### config.mk
export PLATFORM = asap7
export DESIGN_NAME = pipeline_stall_ctrl
export DESIGN_NICKNAME = d
export VERILOG_FILES = /design/src/rtl/pipeline_stall_ctrl.sv
export SDC_FILE = /design/constraint.sdc
export NUM_CORES = 1
export LEC_CHECK = 0
export ABC_CLOCK_PERIOD_IN_PS = 1070
export BUFFER_PORTS_ARGS = -buffer_cell BUFx3_ASAP7_75t_R
export CORE_MARGIN = 1
export CORE_UTILIZATION = 55
export CORNER = WC
export CTS_CLUSTER_SIZE = 28
export DETAILED_ROUTE_END_ITERATION = 8
export GPL_TIMING_DRIVEN = 0
export PLACE_DENSITY = 0.84
export SKIP_CTS_REPAIR_TIMING = 1
export SLEW_MARGIN = 20
export SYNTH_ARGS = -nofsm -noshare
export SYNTH_HDL_FRONTEND = slang
export SYNTH_SLANG_ARGS = --single-unit
### constraint.sdc
# times in ps, capacitances in fF
create_clock -name clk_i -period 1070 [get_ports clk_i]
set_input_delay 214 -clock clk_i [delete_from_list [all_inputs] [get_ports clk_i]]
set_output_delay 214 -clock clk_i [all_outputs]
set_load 1 [all_outputs]
### src/rtl/pipeline_stall_ctrl.sv
// Pipeline stall/flush arbiter: turns load-use, dcache-miss and branch-flush requests into
// per-stage write enables, with a dcache stall watchdog, protocol flag and saturating counters.
module pipeline_stall_ctrl #(
  parameter int CNT_W     = 16,
  parameter int MAX_STALL = 256,
  parameter int WD_W      = 9
) (
  input  logic             clk_i,
  input  logic             rst_i,
  input  logic             hazard_i,
  input  logic             mem_stall_i,
  input  logic             branch_flush_i,
  output logic             pc_we_o,
  output logic             ifid_we_o,
  output logic             ifid_flush_o,
  output logic             idex_bubble_o,
  output logic             idex_we_o,
  output logic             exmem_we_o,
  output logic             memwb_we_o,
  output logic             hang_o,
  output logic             proto_err_o,
  output logic [CNT_W-1:0] lu_cnt_o,
  output logic [CNT_W-1:0] mem_cnt_o,
  output logic [CNT_W-1:0] flush_cnt_o
);

  typedef enum logic [1:0] {RUN, LU_BUBBLE, MEM_FREEZE, HANG} state_t;

  state_t           state_q, state_d;
  logic [WD_W-1:0]  wd_q, wd_d;
  logic             hang_q, hang_d;
  logic             proto_q, proto_d;
  logic [CNT_W-1:0] lu_cnt_q, lu_cnt_d;
  logic [CNT_W-1:0] mem_cnt_q, mem_cnt_d;
  logic [CNT_W-1:0] flush_cnt_q, flush_cnt_d;
  logic             trip;

  always_comb begin
    state_d       = state_q;
    wd_d          = wd_q;
    hang_d        = hang_q;
    proto_d       = proto_q;
    lu_cnt_d      = lu_cnt_q;
    mem_cnt_d     = mem_cnt_q;
    flush_cnt_d   = flush_cnt_q;
    trip          = 1'b0;
    pc_we_o       = 1'b0;
    ifid_we_o     = 1'b0;
    ifid_flush_o  = 1'b0;
    idex_bubble_o = 1'b0;
    idex_we_o     = 1'b0;
    exmem_we_o    = 1'b0;
    memwb_we_o    = 1'b0;

    // Reset must force every enable low even though the state register already reads RUN.
    if (!rst_i && state_q != HANG) begin
      if (mem_stall_i) begin
        trip    = (wd_q == WD_W'(MAX_STALL - 1));
        wd_d    = wd_q + 1'b1;
        state_d = trip ? HANG : MEM_FREEZE;
        if (trip) hang_d = 1'b1;
        if (mem_cnt_q != '1) mem_cnt_d = mem_cnt_q + 1'b1;
      end else if (hazard_i) begin
        idex_bubble_o = 1'b1;
        idex_we_o     = 1'b1;
        exmem_we_o    = 1'b1;
        memwb_we_o    = 1'b1;
        wd_d          = '0;
        state_d       = LU_BUBBLE;
        if (state_q == LU_BUBBLE) proto_d = 1'b1;
        if (lu_cnt_q != '1) lu_cnt_d = lu_cnt_q + 1'b1;
      end else begin
        pc_we_o      = 1'b1;
        ifid_we_o    = 1'b1;
        idex_we_o    = 1'b1;
        exmem_we_o   = 1'b1;
        memwb_we_o   = 1'b1;
        ifid_flush_o = branch_flush_i;
        wd_d         = '0;
        state_d      = RUN;
        if (branch_flush_i && flush_cnt_q != '1) flush_cnt_d = flush_cnt_q + 1'b1;
      end
    end
  end

  always_ff @(posedge clk_i or posedge rst_i) begin
    if (rst_i) begin
      state_q     <= RUN;
      wd_q        <= '0;
      hang_q      <= 1'b0;
      proto_q     <= 1'b0;
      lu_cnt_q    <= '0;
      mem_cnt_q   <= '0;
      flush_cnt_q <= '0;
    end else begin
      state_q     <= state_d;
      wd_q        <= wd_d;
      hang_q      <= hang_d;
      proto_q     <= proto_d;
      lu_cnt_q    <= lu_cnt_d;
      mem_cnt_q   <= mem_cnt_d;
      flush_cnt_q <= flush_cnt_d;
    end
  end

  assign hang_o      = hang_q;
  assign proto_err_o = proto_q;
  assign lu_cnt_o    = lu_cnt_q;
  assign mem_cnt_o   = mem_cnt_q;
  assign flush_cnt_o = flush_cnt_q;

endmodule

======== Word level (Yosys, flattened, before mapping) ========
Cells that the tools add are included.
cells by class
  equal/unequal tests ..................... 6
  add/sub/neg operators ................... 4
  mux-type cells .......................... 15
  bitwise operators ....................... 2
  reduce and logical (&&, ||, !) cells .... 8
operator list
  operator                 count
  $add A16 B1 Y16 const B  3
  $ne A16 B16 Y1 const B   3
  $mux W1                  13
  $reduce_and A4 Y1        3
  $add A9 B1 Y9 const B    1
  $eq A9 B8 Y1 const B     1
  $mux W9                  1
  $reduce_and A3 Y1        2
  $eq A2 B1 Y1 const B     1
  $logic_and A1 B1 Y1      2
  $mux W2                  1
  $ne A2 B2 Y1 const B     1
  $not A1 Y1               2
  $logic_not A1 Y1         1
word-level totals
  register bits ........................... 61

======== Longest topological paths before layout ========
Gate-level depths: netlist of run 1.
  depth in word-level cells ............... 3
  depth in mapped cells ................... 7
  mapped depth without buffers ............ 6

======== Worst setup path before layout of run 1 ========
Ideal clock, no wire load.
  path kind ............................... input port to flip-flop
  start ................................... in rst_i
  end ..................................... reg mem_cnt_q[14], in the netlist mem_cnt_o[14]
  library setup time ...................... 34.4 ps
  stages .................................. 5
  slack ................................... 291.5 ps
  arrival ................................. 744.2 ps
  buffers on the path ..................... 0
  path through ............................ INVx1 > AND3x1 > AND4x1 > AND3x1 > XNOR2x2
between the ends
  cells in the longest elaborated chain, start to end .. 3
RTL lines
  element                      line  source
  start: declaration           9     input logic rst_i,
  $logic_not A1 Y1 (no line)   --
  $logic_and A1 B1 Y1          56    if (!rst_i && state_q != HANG) begin
  $reduce_and A3 Y1 (no line)  --
  end signal: assignment       101   mem_cnt_q <= mem_cnt_d;
  end: declaration             34    logic [CNT_W-1:0] mem_cnt_q, mem_cnt_d;
Every way passes these cells.
A chain may end at the register's enable or synchronous reset.

======== Worst setup path in the final report of run 1 ========
  start ................................... in rst_i
  end ..................................... out idex_we_o
between the ends
  cells in the longest elaborated chain, start to end .. 3
RTL lines
  element                     line  source
  $logic_not A1 Y1 (no line)  --
  $logic_and A1 B1 Y1         56
  $mux W1                     56
  end: declaration            17    output logic idex_we_o,
Every way passes these cells.

==> flow_summary_export.csv, run 1 <==
group,metric,value,unit
run_status,status,"completed",
final_layout,final_util,71.4,%
die,floorplan.initialDensity,56.4,%
critical_path,start_kind,"input pin",
global_routing,grt-ovfl-total,0,
clock_tree,clk_pin_slew,41,ps
drt,dr.pass1.iters,4,
final_layout,fin_area,57.3,um2
logic_synthesis,syn_inst,295,
drt,ant_nets,0,
critical_path,r2r_end,"flush_cnt_o[11]",
power_and_ir_drop,p_total,0.0826,mW
critical_path,max_stage_delay,40,ps
clock_tree,cts_buffers,9,
drt,drtIter0Drc,129,
timing,finalHoldViolations,0,
min_path,worstHoldPathCells,1,
critical_path,cp_max_fo,6,
timing,finalCritPeriodShare,59.2,%
critical_path,crit_slowest_cell,"NAND2x1",
placement,place_congestion,0.517,
drt,post_drt_wl_per_cell,1.57,um
critical_path,crit_chain,"BUFx3 > NOR2x1 > NAND2x1 > INVx1 > BUFx2 > BUFx3",
drt,routed_wl,782,um
final_layout,antenna_cells,0,
global_routing,grt_pass1_vias,2957,
run,cap_violations,0,
critical_path,crit_type,"in -> out",
timing,rsz0062_at_grt,"no",
final_layout,fillers,422,
logic_synthesis,synth_area_leaders,"DFFASRHQNx1 51%, XNOR2x2 8.9%, INVx1 5.4%",
clock_tree,root_buffer,"BUFx2",
logic_synthesis,yosysTopAreaCell,"DFFASRHQNx1",
global_routing,grt_pass1_wl,1300,um
die,die_h,11.1,um
die,pin_count,62,
power_and_ir_drop,power_leakage,674,nW
timing,fmax,1580,MHz
min_path,min_from,"hang_o",
timing,period_needed,634,ps
global_routing,grt_max_degree,33,
power_and_ir_drop,irDropWorstVdd,0.492,mV
logic_synthesis,synth_warnings,1,
power_and_ir_drop,cellPowerDensity,1440,nW/um2
critical_path,end_kind,"output pin",
timing,slew_violations,0,
placement,port_buffers,61,
global_routing,track_usage,8.15,%
timing,setup_viol,0,
logic_synthesis,ys_ff_latch,61,
final_layout,final_nets,434,
critical_path,crit_top_cell,"BUFx3",
die,die_x,11.1,um
timing,relSlewSlack,68.7,%
placement,hpwl,601,um
min_path,hold_end,"hang_o",
final_layout,layout-drive-gt1-share,33.3,%
placement,post-place-ws,437,ps
clock_tree,cts_buffer_depth,2,
critical_path,rr_startpoint,"flush_cnt_o[1]",
clock_tree,clk_latency,94,ps
logic_synthesis,yosysSeqAreaShare,51.1,%
final_layout,final_cell_mix,"63 x BUFx3, 61 x DFFASRHQNx1, 61 x TIEHIx1, 55 x INVx1, 25 x XNOR2x2",
clock_tree,h-tree-depth,3,
placement,place_area,55.9,um2
clock_tree,cts_sinks,61,
drt,num_vias,3088,
timing,worst_pin_slew,100,ps
logic_synthesis,synth_top_area_share,51.1,%
critical_path,worstPathRequired,856,ps
critical_path,reg2reg_slack,587,ps
timing,finalWorstSetupSlack,436,ps
min_path,hp-class,"reg -> reg",
logic_synthesis,netlist_area,45.3,um2
critical_path,cp_data_arrival_time,420,ps
die,row_count,33,
die,core-area,80.4,um2
die,dieArea,123,um2
timing,tns,0,ps
logic_synthesis,ys_types,29,
logic_synthesis,syn_avg_cell_area,0.154,um2
final_layout,area_growth,26.6,%
drt,post-route-drc-count,0,
timing,finClkSkew,9.40,ps
final_layout,final_common_cell,"BUFx3",
drt,vias_per_cell,6.20,
critical_path,r2r_cells,7,
clock_tree,cts_tree,"built",
-- state kept, by name (all words and copies together), names as in the netlist --
name         count
hang_o           1
flush_cnt_o     16
lu_cnt_o        16
mem_cnt_o       16
wd_q             9
proto_err_o      1
state_q          2
-- synth_stat cells (all sizes together) --
master,count
AND2,9
AND3,7
AND4,3
AND5,2
AO21,6
AOI21,2
BUF,8
DFFASRHQN,61
INV,58
NAND2,8
NOR2,11
NOR3,1
OA21,6
OA211,1
OAI21,14
OR2,8
OR3,25
OR4,20
OR5,8
TIEHI,1
XNOR2,35
XOR2,1
-- metrics by stage --
stage	std cells	hold slack (ps)
6_report	498	81.4
5_1_grt	498	85.9
4_1_cts	498	82.2
3_5_place_dp	484	82.2
3_3_place_gp	482	82.1
2_1_floorplan	355	78.2
-- area by class of cell --
| cell class | count | area, um2 | area share [%] |
|---|---|---|---|
| Inverter | 58 | 2.61 | 4.55 |
| Sequential cell | 61 | 23.1 | 40.3 |
| Tie cell | 61 | 2.67 | 4.65 |
| Timing Repair Buffer | 63 | 5.98 | 10.4 |
| Clock buffer | 14 | 1.49 | 2.59 |
| Tap cell | 66 | 1.92 | 3.36 |
| Buffer | 8 | 0.758 | 1.32 |
| Multi-Input combinational cell | 167 | 18.8 | 32.8 |
-- cells by family after synthesis --
family | share of synthesized area, %
AO/OA/AOI/OAI | 6.89
XOR/XNOR | 13.1
buffers and inverters | 7.34
flip-flops | 51.1
other | 0.0966
AND/OR/NAND/NOR | 21.5
-- worst max path at each step --
| stage | slack, ps | to | depth (start not counted) | start |
|---|---|---|---|---|
| 2_1_floorplan | 291 | mem_cnt_o[14] | 5 | rst_i |
| 3_3_place_gp | 160 | mem_cnt_o[14] | 6 | rst_i |
| 3_5_place_dp | 437 | idex_we_o | 6 | rst_i |
| 4_1_cts | 436 | idex_we_o | 5 | state_q[0] |
| 5_1_grt | 419 | idex_we_o | 5 | state_q[0] |
| 6_report | 436 | idex_we_o | 6 | rst_i |
-- power by group --
| part | total (mW) | switching (mW) | internal, mW |
|---|---|---|---|
| Clock | 0.0356 | 0.0173 | 0.0183 |
| Combinational | 0.00714 | 0.00384 | 0.00280 |
| Sequential | 0.0398 | 0.000949 | 0.0387 |
| Total | 0.0826 | 0.0221 | 0.0598 |
-- routing by layer --
metal,track usage [%],vias to the layer above,routed length (um)
M7,0,-,0
M2,18.0,1734,289
M6,0,0,0
M3,16.2,163,392
M4,2.46,41,68
M5,3.45,0,31
M1,-,1150,-
-- worst max-delay path, delay by kind of cell --
family,cells,cell delay [ps]
buffers and inverters,4,135
AND/OR/NAND/NOR,2,69
Note: power is estimated with default switching activity, not from simulation.
==> run 2, diff against run 1 <==
Settings changed: ABC_CLOCK_PERIOD_IN_PS 1070 to 655.
Clock period 1070 ps to 655 ps, I/O delays scaled along.
==> run 2 against run 1 <==
Highest routed layer unchanged. First-iteration DRC count is 29% lower. Non-clock buffer count stayed put. Combinational power is 57% higher. Global-route usage is 0.22 points lower. Total power is 62% higher. Critical path type is now reg -> out. Sequential power is 63% higher. Register-to-register slack worse by 420 ps. Die area stayed put. Critical path depth is 1 lower.
==> flow_summary_export.csv, run 2 (same netlist as run 1, synthesis figures left out) <==
group,metric,value,unit
timing,rsz0062_at_grt,"no",
power_and_ir_drop,power_leakage,672,nW
placement,port_buffers,61,
final_layout,fillers,437,
drt,drtIter0Drc,91,
drt,dr.pass1.iters,4,
global_routing,grt_pass1_vias,2914,
critical_path,start_kind,"flip-flop",
drt,post-route-drc-count,0,
clock_tree,cts_buffer_depth,2,
global_routing,grt_pass1_wl,1280,um
drt,vias_per_cell,6.17,
drt,ant_nets,0,
timing,fmax,1810,MHz
clock_tree,cts_buffers,9,
timing,finalCritPeriodShare,84.3,%
clock_tree,h-tree-depth,3,
global_routing,track_usage,7.93,%
final_layout,antenna_cells,0,
final_layout,layout-drive-gt1-share,33.5,%
clock_tree,root_buffer,"BUFx2",
timing,finClkSkew,10.6,ps
power_and_ir_drop,p_clk_share,43.2,%
final_layout,final_common_cell,"BUFx3",
placement,hpwl,603,um
drt,wl_m4,64,um
timing,finalHoldViolations,0,
timing,tns,0,ps
timing,worst_pin_slew,98.6,ps
timing,slew_violations,0,
power_and_ir_drop,combPwrFrac,8.4,%
power_and_ir_drop,switching_share,28.1,%
critical_path,cp_max_fo,5,
critical_path,worstPathRequired,524,ps
power_and_ir_drop,irDropWorstVdd,1.16,mV
global_routing,grt_max_degree,30,
critical_path,end_kind,"output pin",
die,dieArea,123,um2
final_layout,area_growth,26.5,%
timing,setup_viol,0,
clock_tree,clk_latency,93,ps
power_and_ir_drop,power_switching,0.0376,mW
drt,m2_length,275,um
global_routing,grt-ovfl-total,0,
drt,wl_m3,383,um
power_and_ir_drop,p_total,0.134,mW
critical_path,cp_data_arrival_time,421,ps
power_and_ir_drop,intPower,0.0957,mW
die,core-area,80.4,um2
timing,period_needed,552,ps
die,row_count,33,
clock_tree,clk_pin_slew,47,ps
drt,num_vias,3078,
final_layout,final_util,71.3,%
drt,post_drt_wl_per_cell,1.52,um
timing,holdWs,51.9,ps
placement,place_congestion,0.526,
min_path,hp-class,"in -> async",
timing,relSlewSlack,69.2,%
run_status,status,"completed",
clock_tree,cts_sinks,61,
die,die_h,11.1,um
critical_path,crit_type,"reg -> out",
run,cap_violations,0,
final_layout,final_nets,434,
die,die_x,11.1,um
die,floorplan.initialDensity,56.4,%
clock_tree,cts_tree,"built",
final_layout,final_cell_mix,"63 x BUFx3, 61 x DFFASRHQNx1, 61 x TIEHIx1, 55 x INVx1, 25 x XNOR2x2",
power_and_ir_drop,seqPwrFrac,48.5,%
power_and_ir_drop,cellPowerDensity,2340,nW/um2
die,pin_count,62,
drt,routed_wl,758,um
run 2: path summary, 6_finish.rpt:
path | from | to | slack (ps) | cells past startpoint
min in group clk_i | rst_i | state_q[1] | 54 | 2
worst max-delay path | state_q[0] | memwb_we_o | 103 | 5
max in group asynchronous | rst_i | flush_cnt_o[13] | 513 | 3
worst min register to register | proto_err_o | proto_err_o | 79 | 1
worst max register to register | flush_cnt_o[1] | flush_cnt_o[11] | 168 | 7
worst min-delay path | rst_i | lu_cnt_o[6] | 52 | 2
run 2: metrics by stage:
step,std cells,area (um2),setup WS (ps)
6_report,499,57.3,103
5_1_grt,499,57.3,83.2
4_1_cts,499,57.3,103
3_5_place_dp,484,55.8,180
3_3_place_gp,482,55.2,44.5
2_1_floorplan,355,47.9,137
run 2: area by class of cell:
| type | instances | area [um2] | share of cell area, % |
|---|---|---|---|
| clock buffer | 13 | 1.34 | 2.34 |
| inverter | 58 | 2.61 | 4.55 |
| tap | 66 | 1.92 | 3.36 |
| buffer | 8 | 0.758 | 1.32 |
| clock inverter | 2 | 0.160 | 0.280 |
| multi-input combinational | 167 | 18.8 | 32.8 |
| sequential | 61 | 23.1 | 40.4 |
| timing repair buffer | 63 | 5.92 | 10.3 |
| tie | 61 | 2.67 | 4.66 |
run 2: worst max-delay path, stage by stage, from the launching register on:
cell and delay (ps):
DFFASRHQNx1 122, OR2x2 60, NAND2x1 43, INVx1 39, BUFx2 39, BUFx3 27
run 2: routing by layer:
metal,track usage (%),part of all wire [%]
M7,0,0
M6,0,0
M5,3.45,4.5
M4,2.14,8.4
M3,15.9,51
M2,17.6,36
run 2: power by group through the flow:
stage,sequential [mW],combinational [mW],clock (mW)
3_5_place_dp,0.0670,0.0112,0
5_1_grt,0.0650,0.0120,0.0614
2_1_floorplan,0.0668,0.00714,0
6_report,0.0649,0.0112,0.0579
3_3_place_gp,0.0670,0.0101,0
4_1_cts,0.0649,0.0112,0.0585
==> run 3, diff against run 2 <==
Settings changed: ABC_CLOCK_PERIOD_IN_PS 655 to 510.
Clock period 655 ps to 510 ps, I/O delays scaled along.
==> run 3 against run 2 <==
Flip-flop and latch count stayed put. Clock power is 29% higher. Highest routed layer unchanged. Core utilization grew 0.27 points. Non-clock buffer count rose by 2.
==> flow_summary_export.csv, run 3 (same netlist as run 1, synthesis figures left out) <==
group,metric,value,unit
drt,wl_m4,62,um
global_routing,grt_max_degree,30,
critical_path,end_kind,"output pin",
clock_tree,cts_tree,"built",
clock_tree,cts_sinks,61,
drt,post_drt_wl_per_cell,1.53,um
final_layout,final_cell_mix,"63 x BUFx3, 61 x DFFASRHQNx1, 61 x TIEHIx1, 54 x INVx1, 25 x XNOR2x2",
min_path,hp-class,"in -> async",
clock_tree,clk_pin_slew,47,ps
global_routing,grt_pass1_vias,2914,
placement,hpwl,603,um
drt,ant_nets,0,
timing,worst_pin_slew,97.7,ps
timing,relSlewSlack,69.5,%
power_and_ir_drop,power_switching,0.0486,mW
timing,fmax,2010,MHz
timing,finalCritPeriodShare,97.3,%
final_layout,area_growth,27.0,%
final_layout,fillers,436,
die,dieArea,123,um2
final_layout,final_nets,436,
power_and_ir_drop,p_clk_share,43.3,%
clock_tree,root_buffer,"BUFx2",
power_and_ir_drop,intPower,0.123,mW
die,die_x,11.1,um
final_layout,layout-drive-gt1-share,34.3,%
timing,slew_violations,0,
power_and_ir_drop,power_leakage,678,nW
power_and_ir_drop,seqPwrFrac,48.4,%
clock_tree,h-tree-depth,3,
timing,finClkSkew,10.3,ps
drt,vias_per_cell,6.12,
final_layout,final_cell_count_no_fill,501,
global_routing,grt-ovfl-total,0,
placement,place_area,55.8,um2
drt,m2_length,279,um
drt,num_vias,3064,
power_and_ir_drop,combPwrFrac,8.3,%
drt,routed_wl,766,um
die,floorplan.initialDensity,56.4,%
power_and_ir_drop,switching_share,28.2,%
placement,place_congestion,0.526,
clock_tree,cts_buffers,9,
drt,post-route-drc-count,0,
die,row_count,33,
critical_path,cp_data_arrival_time,394,ps
final_layout,final_util,71.6,%
run,cap_violations,0,
critical_path,worstPathRequired,408,ps
die,pin_count,62,
drt,dr.pass1.iters,3,
placement,port_buffers,61,
critical_path,crit_type,"reg -> out",
timing,finalHoldViolations,0,
global_routing,track_usage,7.93,%
drt,drtIter0Drc,64,
final_layout,final_common_cell,"BUFx3",
placement,dp.cells,484,
clock_tree,clk_latency,94,ps
final_layout,fin_area,57.5,um2
die,die_h,11.1,um
critical_path,cp_max_fo,5,
timing,period_needed,496,ps
timing,setup_viol,0,
final_layout,antenna_cells,0,
global_routing,grt_pass1_wl,1280,um
power_and_ir_drop,cellPowerDensity,2990,nW/um2
drt,wl_m3,389,um
clock_tree,cts_buffer_depth,2,
die,core-area,80.4,um2
run_status,status,"completed",
critical_path,start_kind,"flip-flop",
timing,holdWs,22.1,ps
power_and_ir_drop,irDropWorstVdd,1.50,mV
## run 3: changes by cell type in the layout (fill, tap and decap cells not counted), sizes merged
| cell | delta |
|---|---|
| BUF | +2 |
## run 3: cell type report
class / instances / area, um2 / share of cell area [%]
inverter: 58 / 2.62 / 4.56
buffer: 8 / 0.758 / 1.32
sequential: 61 / 23.1 / 40.2
tie: 61 / 2.67 / 4.64
multi-input combinational: 167 / 18.9 / 32.8
tap: 66 / 1.92 / 3.35
clock buffer: 13 / 1.34 / 2.33
clock inverter: 2 / 0.160 / 0.279
timing repair buffer: 65 / 6.07 / 10.5
## run 3: path summary, 6_finish.rpt
path	startpoint	end	slack (ps)	depth (start not counted)
max reg2reg	flush_cnt_o[1]	flush_cnt_o[11]	24	7
min reg2reg	proto_err_o	proto_err_o	78	1
min in group clk_i	rst_i	state_q[1]	24	2
max in group asynchronous	rst_i	flush_cnt_o[13]	397	3
max	state_q[0]	idex_bubble_o	14	4
min	rst_i	state_q[1]	22	2
## run 3: power by group through the flow
stage | Combinational, mW | Sequential (mW) | Clock [mW]
floorplan | 0.00908 | 0.0858 | 0
global placement | 0.0129 | 0.0861 | 0
detailed placement | 0.0142 | 0.0859 | 0
CTS | 0.0142 | 0.0834 | 0.0751
global route | 0.0153 | 0.0835 | 0.0789
finish | 0.0143 | 0.0834 | 0.0746
## run 3: layer usage
| layer | up-vias | GRT usage, % | share of wire, % |
|---|---|---|---|
| M1 | 1153 | - | - |
| M2 | 1691 | 17.6 | 36 |
| M3 | 172 | 15.9 | 51 |
| M4 | 48 | 2.14 | 8.1 |
| M5 | 0 | 3.45 | 4.4 |
| M6 | 0 | 0 | 0 |
| M7 | - | 0 | 0 |
## run 3: through the flow
step	setup slack [ps]	setup TNS (ps)	total power, mW
4_1_cts	-13.5	-26.6	0.173
5_1_grt	-0.0650	-0.0650	0.178
2_1_floorplan	20.9	0	0.0948
3_5_place_dp	36.8	0	0.100
3_3_place_gp	-71.5	-181	0.0989
6_report	13.5	0	0.172
## run 3: worst max-delay path: stages, from the launching register on
cell and delay [ps]:
DFFASRHQNx1 111, NOR2x1 34, OR4x1 88, INVx2 34
BUFx3 34
